**config.mk**
```make
export PLATFORM = asap7
export DESIGN_NAME = mem_stage_ctrl
export DESIGN_NICKNAME = d
export VERILOG_FILES = /design/src/rtl/mem_stage_ctrl.sv
export SDC_FILE = /design/constraint.sdc
export NUM_CORES = 1
export LEC_CHECK = 0
export BUFFER_PORTS_ARGS = -buffer_cell BUFx2_ASAP7_75t_R
export CAP_MARGIN = 10
export CORE_ASPECT_RATIO = 0.5
export CORE_MARGIN = 2
export CORE_UTILIZATION = 40
export CORNER = TC
export DETAILED_ROUTE_END_ITERATION = 10
export PLACE_DENSITY_LB_ADDON = 0.05
export SKIP_LAST_GASP = 1
export SYNTH_ARGS = -nofsm -noshare
export SYNTH_HDL_FRONTEND = slang
export SYNTH_SLANG_ARGS = --single-unit
```
**constraint.sdc**
```tcl
# times in ps, capacitances in fF
create_clock -name clk -period 290 [get_ports clk]
set_clock_uncertainty 15 [all_clocks]
set_input_delay 29 -clock clk [delete_from_list [all_inputs] [get_ports clk]]
set_output_delay 29 -clock clk [all_outputs]
set_load 3 [all_outputs]
```
**src/rtl/mem_stage_ctrl.sv**
```systemverilog
// MEM stage of the 5-stage pipeline: branch/jump redirect, req/ack data-memory
// access with stall and timeout, load alignment and the MEM/WB register.
module mem_stage_ctrl #(
  parameter int unsigned TIMEOUT = 16,
  parameter int unsigned CNT_W   = 5
) (
  input  logic        clk,
  input  logic        Reset,
  input  logic [31:0] PC_Branch_in,
  input  logic [31:0] PC_Jump_in,
  input  logic [31:0] ALUShift_in,
  input  logic [31:0] StoreData_in,
  input  logic        Jump_in,
  input  logic        Less_in,
  input  logic        Zero_in,
  input  logic        Overflow_in,
  input  logic [2:0]  Condition_in,
  input  logic [1:0]  LoadType_in,
  input  logic [1:0]  LoadByte_in,
  input  logic        RegWr_in,
  input  logic        MemWr_in,
  input  logic        MemtoReg_in,
  input  logic [4:0]  Rd_in,
  output logic        dmem_req,
  output logic        dmem_we,
  output logic [31:0] dmem_addr,
  output logic [31:0] dmem_wdata,
  output logic [3:0]  dmem_be,
  input  logic [31:0] dmem_rdata,
  input  logic        dmem_ack,
  output logic        Stall,
  output logic        PC_Sel,
  output logic [31:0] PC_Target,
  output logic        Flush,
  output logic        Bus_Err,
  output logic [31:0] WbData,
  output logic [4:0]  Rd_wb,
  output logic        RegWr_wb
);

  typedef enum logic [1:0] {S_IDLE, S_WAIT, S_DONE} state_t;

  state_t            r_state, w_state_nxt;
  logic [CNT_W-1:0]  r_cnt, w_cnt_nxt;
  logic              r_aborted, w_aborted_nxt;
  logic [31:0]       r_rdata, w_rdata_nxt;
  logic              w_bus_err_nxt;
  logic              w_memop, w_stall, w_req, w_cond;
  logic [7:0]        w_byte;
  logic [15:0]       w_half;
  logic [31:0]       w_load, w_wdata;
  logic [3:0]        w_be;

  assign w_memop = MemWr_in | MemtoReg_in;

  // State register; all pipeline state moves on the falling edge
  always_ff @(negedge clk) begin
    if (Reset) begin
      r_state   <= S_IDLE;
      r_cnt     <= '0;
      r_aborted <= 1'b0;
      r_rdata   <= '0;
      Bus_Err   <= 1'b0;
    end else begin
      r_state   <= w_state_nxt;
      r_cnt     <= w_cnt_nxt;
      r_aborted <= w_aborted_nxt;
      r_rdata   <= w_rdata_nxt;
      Bus_Err   <= w_bus_err_nxt;
    end
  end

  // Access sequencing; an ack in the timeout cycle takes priority over abort
  always_comb begin
    w_state_nxt   = r_state;
    w_cnt_nxt     = '0;
    w_aborted_nxt = r_aborted;
    w_rdata_nxt   = r_rdata;
    w_bus_err_nxt = 1'b0;
    w_stall       = 1'b0;
    w_req         = 1'b0;
    case (r_state)
      S_IDLE: begin
        if (w_memop) begin
          w_stall       = 1'b1;
          w_aborted_nxt = 1'b0;
          w_state_nxt   = S_WAIT;
        end
      end
      S_WAIT: begin
        w_req     = 1'b1;
        w_stall   = 1'b1;
        w_cnt_nxt = r_cnt + CNT_W'(1);
        if (dmem_ack) begin
          w_rdata_nxt   = dmem_rdata;
          w_aborted_nxt = 1'b0;
          w_state_nxt   = S_DONE;
        end else if (r_cnt == CNT_W'(TIMEOUT - 1)) begin
          w_bus_err_nxt = 1'b1;
          w_aborted_nxt = 1'b1;
          w_state_nxt   = S_DONE;
        end
      end
      S_DONE:  w_state_nxt = S_IDLE;
      default: w_state_nxt = S_IDLE;
    endcase
  end

  // Store lane replication and little-endian byte enables
  always_comb begin
    w_be    = 4'b1111;
    w_wdata = StoreData_in;
    case (LoadType_in)
      2'b01, 2'b10: begin
        w_be    = 4'b0001 << LoadByte_in;
        w_wdata = {4{StoreData_in[7:0]}};
      end
      2'b11: begin
        w_be    = LoadByte_in[1] ? 4'b1100 : 4'b0011;
        w_wdata = {2{StoreData_in[15:0]}};
      end
      default: ;
    endcase
  end

  assign Stall      = w_stall;
  assign dmem_req   = w_req;
  assign dmem_we    = MemWr_in;
  assign dmem_addr  = w_req ? {ALUShift_in[31:2], 2'b00} : 32'd0;
  assign dmem_wdata = w_req ? w_wdata : 32'd0;
  assign dmem_be    = w_req ? w_be : 4'd0;

  // Load lane select and extension from the captured read data
  always_comb begin
    w_byte = r_rdata[{LoadByte_in, 3'b000} +: 8];
    w_half = LoadByte_in[1] ? r_rdata[31:16] : r_rdata[15:0];
    case (LoadType_in)
      2'b01:   w_load = {{24{w_byte[7]}}, w_byte};
      2'b10:   w_load = {24'd0, w_byte};
      2'b11:   w_load = {{16{w_half[15]}}, w_half};
      default: w_load = r_rdata;
    endcase
  end

  always_comb begin
    case (Condition_in)
      3'd1:    w_cond = Zero_in;
      3'd2:    w_cond = !Zero_in;
      3'd3:    w_cond = Less_in | Zero_in;
      3'd4:    w_cond = !Less_in & !Zero_in;
      3'd5:    w_cond = Less_in;
      3'd6:    w_cond = !Less_in;
      default: w_cond = 1'b0;
    endcase
  end

  assign PC_Sel    = !w_stall & (Jump_in | w_cond);
  assign Flush     = PC_Sel;
  assign PC_Target = w_stall ? 32'd0 : (Jump_in ? PC_Jump_in : PC_Branch_in);

  // MEM/WB register; a stalled cycle becomes a bubble
  always_ff @(negedge clk) begin
    if (Reset || w_stall) begin
      WbData   <= '0;
      Rd_wb    <= '0;
      RegWr_wb <= 1'b0;
    end else begin
      WbData   <= MemtoReg_in ? w_load : ALUShift_in;
      Rd_wb    <= Rd_in;
      RegWr_wb <= RegWr_in & !Overflow_in & !((r_state == S_DONE) & r_aborted);
    end
  end

endmodule

```
==> results.md, run 1 <==
* Area grow syn2layout at 45.9%
* Initial Utilization at 0.413
* Buffers on Ports at between 300 and 400
* Layout cell share with drive strength beyond 1 at 0.656
* PwrDens at 8580 nW/um^2
* Slew Limit Headroom at 0.743
* Peak VDD IR at between 0.003 and 0.004 V
* Fin. Hold Viols at 0
* Most instantiated cells after synthesis: AND2x2 (121), INVx1 (94), OA211x2 (89)
* DR vias at slightly below 8,000
* Worst Hold Path EP: r_cnt[0]$_SDFF_NP0_
* Fin util at 0.603
* Largest family of logic cells by synthesized area: compound AO/OA/AOI/OAI gates
* Die width at 24.0 um
* Root Driver: BUFx4
* Simple-gate share of the synthesized area at 0.261
* CP endpoint kind: output pin
* Ports at 326
* Htree depth at 3
* Final Max Slew Viols at 0
* CTS Hold Bufs at 0
* Post-Syn Instances at 702
* CTS Buf Count at 9
* Min-delay src: r_cnt[0]$_SDFF_NP0_
* CTS sink cnt at just under 80
* Yosys top cell by area: DFFLQNx1
* Failing checks: negative setup slack
* Max Used Layer: M5
* Std cell rows at 36
* Async S/R FF share, synth at 0
* Synth unique cells at 30
* Core area at approximately 190 um^2
* Wire per inst at 2.69 um
* Vias in the first global route at 7,342
* Compound-Gate Fraction of Synth Area at 0.325
* Critical Path RT at 246 ps
* Critical R2R Capture: WbData[18]$_SDFF_NP0_
* Largest cells by area after synthesis: DFFLQNx1 (29%), AND2x2 (13%), OA211x2 (13%)
* Wl on M2 at 1.08 mm
* Outcome: complete, but fails checks
* Synthesized flop and latch total at 79
* Gpl congestion at around 0.6
* RSZ-0062 raised after global routing: true
* Xor-xnor portion of the synthesized cell area at 0.00804
* Min-Delay Path Class: reg2reg
* Final setup margin at -170 ps
* Total die area at 335 um^2
* DR vias/cell at 7.06
* Total wire length at 3.00 mm
* Area post-placement at 106 um^2
* Largest net degree at the start of global routing at 40
* Seq/Total Area, Yosys at 0.289
* GRT overflow at 0
* Detailed placement HPWL at 2.43 mm
* Post-synth top area share at 0.289
* Ant. Diodes at 0
* Adder-Cell Fraction of Synth Area at 0
* Final Cell Area at roughly 120 um^2
* Final setup vio count at 176
* First-pass DRT Iterations at 4
* Syn Area/Cell at 0.114 um^2
* Max cap viols at 0
* Die Height at 14.0 um
* Worst R2R Path Depth at 8
* Worst skew pair latency at roughly 70 ps
* CTS tree: done
* DP Worst Slack at -90.3 ps
* Critical path class: reg2out
* Most used flip-flop cell after synthesis: DFFLQNx1
* Total Nets Final at 1,221
* FF-to-FF Start: r_state[1]$_SDFFE_NP0P_
* Peak fanout along the critical path at 38
* Startpoint types: flip-flop
* Hold_ws at 60.1 ps
* Yosys warns at 1
* Worst-Margin Slew at around 82 ps
* First-pass GRT wire length at 4.31 mm
* M3 WL at approximately 1.2 mm
* Cell depth of the worst min-delay path at 1
* Clk buf depth at 2
* Reg clk slew, reported paths at 27 ps
* Drt drc at 0
* Leak Pwr at around 120 nW
* DRT iter0 DRCs at 187
* Post-Syn Area at around 80 um^2
* R2R setup slack at approximately 14 ps
* TNS Setup at -19,344 ps
* Total track usage at 0.102
* M4 Wirelength at 516 um
* Crit path DAT at roughly 420 ps
* FILL cells at 1,097
* Cell with the most instances after synthesis: AND2x2
* Antenna Nets Post-Route at 0
timing repair:
item,in CTS,in global routing
pin swaps,19,10
hold endpoints to repair,0,0
gates cloned,8,4
endpoints found under the setup margin,174,185
gates resized for setup,145,39
setup buffers,7,3
report_power, final:
group / internal [mW] / total, mW / switching, mW / leakage, nW
Sequential: 0.344 / 0.361 / 0.0170 / 17.5
Clock: 0.0996 / 0.227 / 0.127 / 2.32
Combinational: 0.227 / 0.411 / 0.184 / 100
Total: 0.671 / 0.999 / 0.329 / 120
worst max path at each step:
stage                     end                     from  slack [ps]
3_3_place_gp   dmem_wdata[31]  r_state[0]$_SDFFE_NP0P_         -89
6_report         dmem_addr[3]  r_state[1]$_SDFFE_NP0P_        -170
5_1_grt         PC_Target[20]  r_state[1]$_SDFFE_NP0P_        -178
2_1_floorplan   PC_Target[21]  r_state[0]$_SDFFE_NP0P_         -83
3_5_place_dp   dmem_wdata[29]  r_state[0]$_SDFFE_NP0P_         -90
4_1_cts         PC_Target[29]  r_state[1]$_SDFFE_NP0P_        -165
stage by stage:
step / instances / total power, mW
2_1_floorplan: 703 / 0.617
3_3_place_gp: 1080 / 0.729
3_5_place_dp: 1080 / 0.730
4_1_cts: 1111 / 0.987
5_1_grt: 1116 / 1.03
6_report: 1116 / 0.999
cell families (layout without fill, tap and decap cells):
group,Yosys count,count (layout)
flops,79,79
buf+inv,159,499
compound gates,222,222
simple gates,237,238
other cells,1,2
xor+xnor,4,4
worst max-delay path: stages (launching register included):
cell and delay (ps):
DFFLQNx1 65, BUFx3 29, BUFx12f 23, AND3x4 43
BUFx2 24
final cells by class:
type,count,area (um^2),area share
multi-input cells,464,49.5,0.425
repair buffers,388,35.3,0.303
flip-flops and latches,79,23.0,0.198
inverters,95,4.29,0.0368
well taps,72,2.10,0.0180
clock buffers,12,1.44,0.0124
clock inverters,4,0.612,0.00526
tie cells,2,0.0875,0.000751
cell usage in the layout (no fill, tap or decap), drive strengths merged, types with 3 or more instances in the layout:
cell    netlist  layout
AND3         49      49
AOI211        6       6
INV          95      98
NAND2        46      46
OA211        89      89
BUF          64     400
AO21         68      68
AND2        121     122
OR3           3       3
OAI21        13      13
NOR2          3       3
AOI221       18      18
DFFLQN       79      79
OR2          11      11
OA21         17      17
AO221         6       6
per-layer routing:
| layer | track usage | vias up |
|---|---|---|
| M7 | 0 | - |
| M6 | 0 | 0 |
| M1 | - | 3050 |
| M2 | 0.206 | 3978 |
| M5 | 0.0398 | 0 |
| M3 | 0.178 | 666 |
| M4 | 0.0830 | 188 |
sequential cells by signal, summed over array words and instances (netlist names):
signal and flops:
WbData 32, r_rdata 32, Rd_wb 5, r_cnt 5, r_state 2, Bus_Err 1
RegWr_wb 1, r_aborted 1
(Power assumes the default switching activity.)
==> run 2, diff against run 1 <==
==> constraint.sdc (replaced) <==
# times in ps, capacitances in fF
create_clock -name clk -period 290 [get_ports clk]
set_clock_uncertainty 15 [all_clocks]
set_input_delay 14.5 -clock clk [delete_from_list [all_inputs] [get_ports clk]]
set_output_delay 14.5 -clock clk [all_outputs]
set_load 3 [all_outputs]
==> results.md, run 2 (synthesis results as in run 1) <==
* Outcome: complete, but fails checks (unchanged)
* Failing checks: negative setup slack (unchanged)
* Most common cell after layout, fill and taps aside: BUFx2 (unchanged)
* Clk buf depth at 2 (unchanged)
* M4 Wirelength at 515 um (was 516 um)
* DP Worst Slack at -81.6 ps (was -90.3 ps)
* FF-to-FF Start: r_state[1]$_SDFFE_NP0P_ (unchanged)
* Reg clk slew, reported paths at 25 ps (was 27 ps)
* CP max-delay cell: DFFLQNx1 (unchanged)
* TNS Setup at -17,836 ps (was -19,344 ps)
* Slew Limit Headroom at 0.730 (was 0.743)
* Buffers on Ports at 323 (unchanged)
* PwrDens at 9030 nW/um^2 (was 8580 nW/um^2)
* Area post-placement at 106 um^2 (about the same)
* CP cell instances: INVx2, BUFx6f, OAI21x1, BUFx3, BUFx6f, AND2x4, BUFx6f (was BUFx3, BUFx12f, AND3x4, BUFx2)
* Worst skew pair latency at 70 ps (about the same)
* Final setup margin at -164 ps (was -170 ps)
* RSZ-0062 raised after global routing: true (unchanged)
* Final Max Slew Viols at 0 (unchanged)
* M3 WL at 1.13 mm (was 1.20 mm)
* CTS sink cnt at 79 (unchanged)
* First-pass DRT Iterations at 4 (unchanged)
* Leak Pwr at 113 nW (was 120 nW)
* Cell type group with the largest total delay on the critical path: buffers and inverters (unchanged)
* FILL cells at 1,087 (was 1,097)
* Htree depth at 3 (unchanged)
* Hold_ws at 50.9 ps (was 60.1 ps)
* Wire per inst at 2.67 um (was 2.69 um)
* Crit path top cell by count: BUFx6f
* Critical R2R Capture: r_rdata[4]$_SDFFE_NP0P_ (was WbData[18]$_SDFF_NP0_)
* Fin util at 0.587 (was 0.603)
* Detailed placement HPWL at 2.44 mm (was 2.43 mm)
* CTS Hold Bufs at 0 (unchanged)
* Final Cell Area at 113 um^2 (was 116 um^2)
* Vias in the first global route at 7,077 (was 7,342)
* First-pass GRT wire length at 4.19 mm (was 4.31 mm)
* DR vias/cell at 7.05 (was 7.06)
* DRT iter0 DRCs at 158 (was 187)
* Drt drc at 0 (unchanged)
* CP endpoint kind: output pin (unchanged)
* Peak VDD IR at 0.00491 V (was 0.00308 V)
* Peak fanout along the critical path at 8 (was 38)
* Placed Instances at 1,080 (unchanged)
* CTS Buf Count at 9 (unchanged)
* Std cell rows at 36 (unchanged)
* GRT overflow at 0 (unchanged)
* R2R setup slack at -25 ps (was 14 ps)
* Worst R2R Path Depth at 8 (unchanged)
* WP buf/inv at 5 (was 3)
* Largest net degree at the start of global routing at 42 (was 40)
* Antenna Nets Post-Route at 0 (unchanged)
* Critical path class: reg2out (unchanged)
* Total track usage at 0.0993 (was 0.102)
* CP peak stage delay at 66 ps (was 65 ps)
* Crit path DAT at 424 ps (was 416 ps)
* Root Driver: BUFx4 (unchanged)
* Area grow syn2layout at 42.1% (was 45.9%)
* CTS tree: done (unchanged)
* DR vias at 7,820 (was 7,882)
* Total wire length at 2.97 mm (was 3.00 mm)
* Cell depth of the worst min-delay path at 2 (was 1)
* Layout cell share with drive strength beyond 1 at 0.653 (was 0.656)
* Fin. Hold Viols at 0 (unchanged)
* Max cap viols at 0 (unchanged)
* Gpl congestion at 0.606 (was 0.603)
* Total die area at 335 um^2 (unchanged)
* Worst Hold Path EP: dmem_we (was r_cnt[0]$_SDFF_NP0_)
* Total Nets Final at 1,215 (was 1,221)
* Min-Delay Path Class: in2out (was reg2reg)
* Non-Filler Instances at 1,110 (was 1,116)
* Core area at 193 um^2 (unchanged)
* Total power at 1.02 mW (was 0.999 mW)
* Worst-Margin Slew at 86.3 ps (was 82.3 ps)
* Ant. Diodes at 0 (unchanged)
* Startpoint types: flip-flop (unchanged)
* Wl on M2 at 1.11 mm (was 1.08 mm)
* Final setup vio count at 193 (was 176)
* Die Height at 14.0 um (unchanged)
* Critical Path RT at 261 ps (was 246 ps)
* Ports at 326 (unchanged)
* Min-delay src: MemWr_in (was r_cnt[0]$_SDFF_NP0_)
* Die width at 24.0 um (unchanged)
* Largest regs: WbData x32, r_rdata x32 (unchanged)
* Commonest cells after routing, fill and taps aside: BUFx2 (263), AND2x2 (113), INVx1 (92) (was BUFx2 (235), AND2x2 (103), INVx1 (92))
* Initial Utilization at 0.413 (unchanged)
-- run 2: changes by cell type in the layout (fill, tap and decap cells not counted), sizes merged --
cell	previous run	this run
AND2	122	121
BUF	400	395
-- run 2: what timing repair did --
item                                    CTS  global route
pin swaps                                 0            10
gates cloned                              0             7
resized for setup                        51            64
setup buffers                             0             7
endpoints found under the setup margin  154           152
-- run 2: where the power goes --
group	switching [mW]	internal, mW
Sequential	0.0169	0.344
Clock	0.132	0.149
Combinational	0.178	0.205
-- run 2: worst max path at each step --
stage / startpoint / to / depth (start not counted)
final: r_state[0]$_SDFFE_NP0P_ / PC_Target[8] / 7
after global routing: r_state[0]$_SDFFE_NP0P_ / PC_Target[8] / 7
after CTS: r_state[0]$_SDFFE_NP0P_ / PC_Sel / 6
after detailed placement: r_state[0]$_SDFFE_NP0P_ / PC_Sel / 6
after global placement: r_state[0]$_SDFFE_NP0P_ / Flush / 6
after floorplan: r_state[0]$_SDFFE_NP0P_ / PC_Target[21] / 5
-- run 2: routing by layer --
layer / global-route usage / part of all wire
M7: 0 / 0
M6: 0 / 0
M5: 0.0422 / 0.071
M4: 0.0831 / 0.17
M3: 0.160 / 0.38
M2: 0.209 / 0.37
-- run 2: cell type report --
type / instances / area (um^2) / share of cell area
Sequential cell: 79 / 23.0 / 0.203
Multi-Input combinational cell: 463 / 49.0 / 0.432
Tie cell: 2 / 0.0875 / 0.000772
Clock inverter: 4 / 0.627 / 0.00553
Tap cell: 72 / 2.10 / 0.0185
Clock buffer: 12 / 2.00 / 0.0176
Inverter: 95 / 4.29 / 0.0378
Timing Repair Buffer: 383 / 32.3 / 0.285
-- run 2: worst reg2reg max path, delay by kind of cell, from the launching register on --
| family | cells | stage delay [ps] |
|---|---|---|
| buf+inv | 6 | 134 |
| simple gates | 1 | 46 |
| flops | 1 | 63 |
| compound gates | 1 | 46 |
==> run 3, diff against run 2 <==
Settings changed: CORE_ASPECT_RATIO 0.5 to unset.
==> results.md, run 3 (synthesis results as in run 1) <==
* Largest regs: WbData x32, r_rdata x32 (unchanged)
* CP max-delay cell: DFFLQNx1 (unchanged)
* PwrDens at 8540 nW/um^2 (was 9030 nW/um^2)
* First-pass GRT wire length at 3.97 mm (was 4.19 mm)
* CP cell instances: INVx2, BUFx6f, OAI21x1, BUFx6f, BUFx6f, AND3x4, BUFx6f (was INVx2, BUFx6f, OAI21x1, BUFx3, BUFx6f, AND2x4, BUFx6f)
* Clk buf depth at 2 (unchanged)
* Min-delay src: MemWr_in (unchanged)
* Cell depth of the worst min-delay path at 2 (unchanged)
* TNS Setup at -16,417 ps (was -17,836 ps)
* DR vias/cell at 6.71 (was 7.05)
* Htree depth at 3 (unchanged)
* Worst-Margin Slew at 79.2 ps (was 86.3 ps)
* Total track usage at 0.0970 (was 0.0993)
* R2R setup slack at 12 ps (was -25 ps)
* Worst skew pair latency at 69 ps (was 70 ps)
* Critical path class: reg2out (unchanged)
* Gpl congestion at 0.564 (was 0.606)
* RSZ-0062 raised after global routing: true (unchanged)
* GRT overflow at 0 (unchanged)
* Reg clk slew, reported paths at 22 ps (was 25 ps)
* Initial Utilization at 0.413 (about the same)
* Total Nets Final at 1,217 (was 1,215)
* Fin. Hold Viols at 0 (unchanged)
* Ant. Diodes at 0 (unchanged)
* CTS tree: done (unchanged)
* Worst Hold Path EP: dmem_we (unchanged)
* Root Driver: BUFx4 (unchanged)
* CP peak stage delay at 65 ps (was 66 ps)
* Startpoint types: flip-flop (unchanged)
* FF-to-FF Start: r_state[1]$_SDFFE_NP0P_ (unchanged)
* Peak VDD IR at 0.00401 V (was 0.00491 V)
* CTS sink cnt at 79 (unchanged)
* Die Height at 18.1 um (was 14.0 um)
* Buffers on Ports at 323 (unchanged)
* Area grow syn2layout at 42.0% (was 42.1%)
* DRT iter0 DRCs at 177 (was 158)
* Slew Limit Headroom at 0.753 (was 0.730)
* Total die area at 329 um^2 (was 335 um^2)
* Crit path DAT at 410 ps (was 424 ps)
* Most common cell after layout, fill and taps aside: BUFx2 (unchanged)
* Largest net degree at the start of global routing at 41 (was 42)
* Antenna Nets Post-Route at 0 (unchanged)
* Ports at 326 (unchanged)
* DR vias at 7,662 (was 7,820)
* WP buf/inv at 5 (unchanged)
* Hold_ws at 51.6 ps (was 50.9 ps)
* Outcome: complete, but fails checks (unchanged)
* Failing checks: negative setup slack (unchanged)
* CP endpoint kind: output pin (unchanged)
* Worst R2R Path Depth at 6 (was 8)
* Crit path top cell by count: BUFx6f (unchanged)
* Final setup vio count at 160 (was 193)
* Final Max Slew Viols at 0 (unchanged)
* First-pass DRT Iterations at 4 (unchanged)
* Detailed placement HPWL at 2.25 mm (was 2.44 mm)
* Leak Pwr at 112 nW (was 113 nW)
* Final setup margin at -150 ps (was -164 ps)
* Std cell rows at 51 (was 36)
* Total wire length at 2.79 mm (was 2.97 mm)
* Cell type group with the largest total delay on the critical path: buffers and inverters (unchanged)
* Layout cell share with drive strength beyond 1 at 0.655 (was 0.653)
* Vias in the first global route at 6,858 (was 7,077)
* CTS Buf Count at 9 (unchanged)
* Core area at 193 um^2 (about the same)
* Min-Delay Path Class: in2out (unchanged)
* Die width at 18.1 um (was 24.0 um)
* Total power at 0.968 mW (was 1.02 mW)
* Critical R2R Capture: r_rdata[15]$_SDFFE_NP0P_ (was r_rdata[4]$_SDFFE_NP0P_)
* Commonest cells after routing, fill and taps aside: BUFx2 (240), AND2x2 (116), BUFx3 (108) (was BUFx2 (263), AND2x2 (113), INVx1 (92))
* Drt drc at 0 (unchanged)
* Max cap viols at 0 (unchanged)
* Critical Path RT at 261 ps (about the same)
* Wire per inst at 2.44 um (was 2.67 um)
* Peak fanout along the critical path at 6 (was 8)
[run 3: layer usage]
metal / track usage / share of wire / wire length, um
M3: 0.166 / 0.41 / 1150
M4: 0.0596 / 0.12 / 329
M2: 0.188 / 0.34 / 959
M6: 0 / 0 / 0
M5: 0.0700 / 0.12 / 345
M7: 0 / 0 / 0
[run 3: worst max-delay path by stage]
stage / start / end / depth (start not counted)
floorplan: r_state[0]$_SDFFE_NP0P_ / PC_Target[21] / 5
global placement: r_state[0]$_SDFFE_NP0P_ / dmem_wdata[12] / 5
detailed placement: r_state[0]$_SDFFE_NP0P_ / dmem_wdata[18] / 5
CTS: r_state[0]$_SDFFE_NP0P_ / Flush / 7
global route: r_state[0]$_SDFFE_NP0P_ / PC_Sel / 7
finish: r_state[0]$_SDFFE_NP0P_ / Flush / 7
[run 3: worst reg2reg max path, stage delays in order, from the launching register on]
cell and delay (ps):
DFFLQNx1 58, BUFx3 29, BUFx4f 32, INVx1 13, OR3x2 44, BUFx4 41
OA211x2 35
[run 3: cell type report]
| cell class | count | area (um^2) |
|---|---|---|
| Fill cell | 1167 | 80.0 |
| Multi-Input combinational cell | 466 | 49.0 |
| Timing Repair Buffer | 382 | 32.1 |
| Sequential cell | 79 | 23.0 |
| Inverter | 95 | 4.29 |
| Tap cell | 102 | 2.97 |
| Clock buffer | 11 | 1.43 |
| Clock inverter | 5 | 0.467 |
| Tie cell | 2 | 0.0875 |
[run 3: through the flow]
stage | instances | utilization | setup slack, ps | area (um^2)
2_1_floorplan | 703 | - | -68.3 | 82.7
3_3_place_gp | 1112 | 0.553 | -81.5 | 107
3_5_place_dp | 1112 | 0.553 | -81.2 | 107
4_1_cts | 1139 | 0.584 | -152 | 113
5_1_grt | 1142 | 0.586 | -161 | 113
6_report | 1142 | 0.586 | -150 | 113
[run 3: repair_timing]
action                                  CTS  global route
setup buffers                             5             0
gates cloned                              6             3
hold buffers                              0             0
pin swaps                                 1             0
gates resized for setup                 118             5
endpoints found under the setup margin  141           190
[run 3: power by group]
part           total [mW]  internal [mW]  switching (mW)
Clock               0.227          0.103           0.124
Sequential          0.360          0.344          0.0159
Combinational       0.381          0.207           0.174
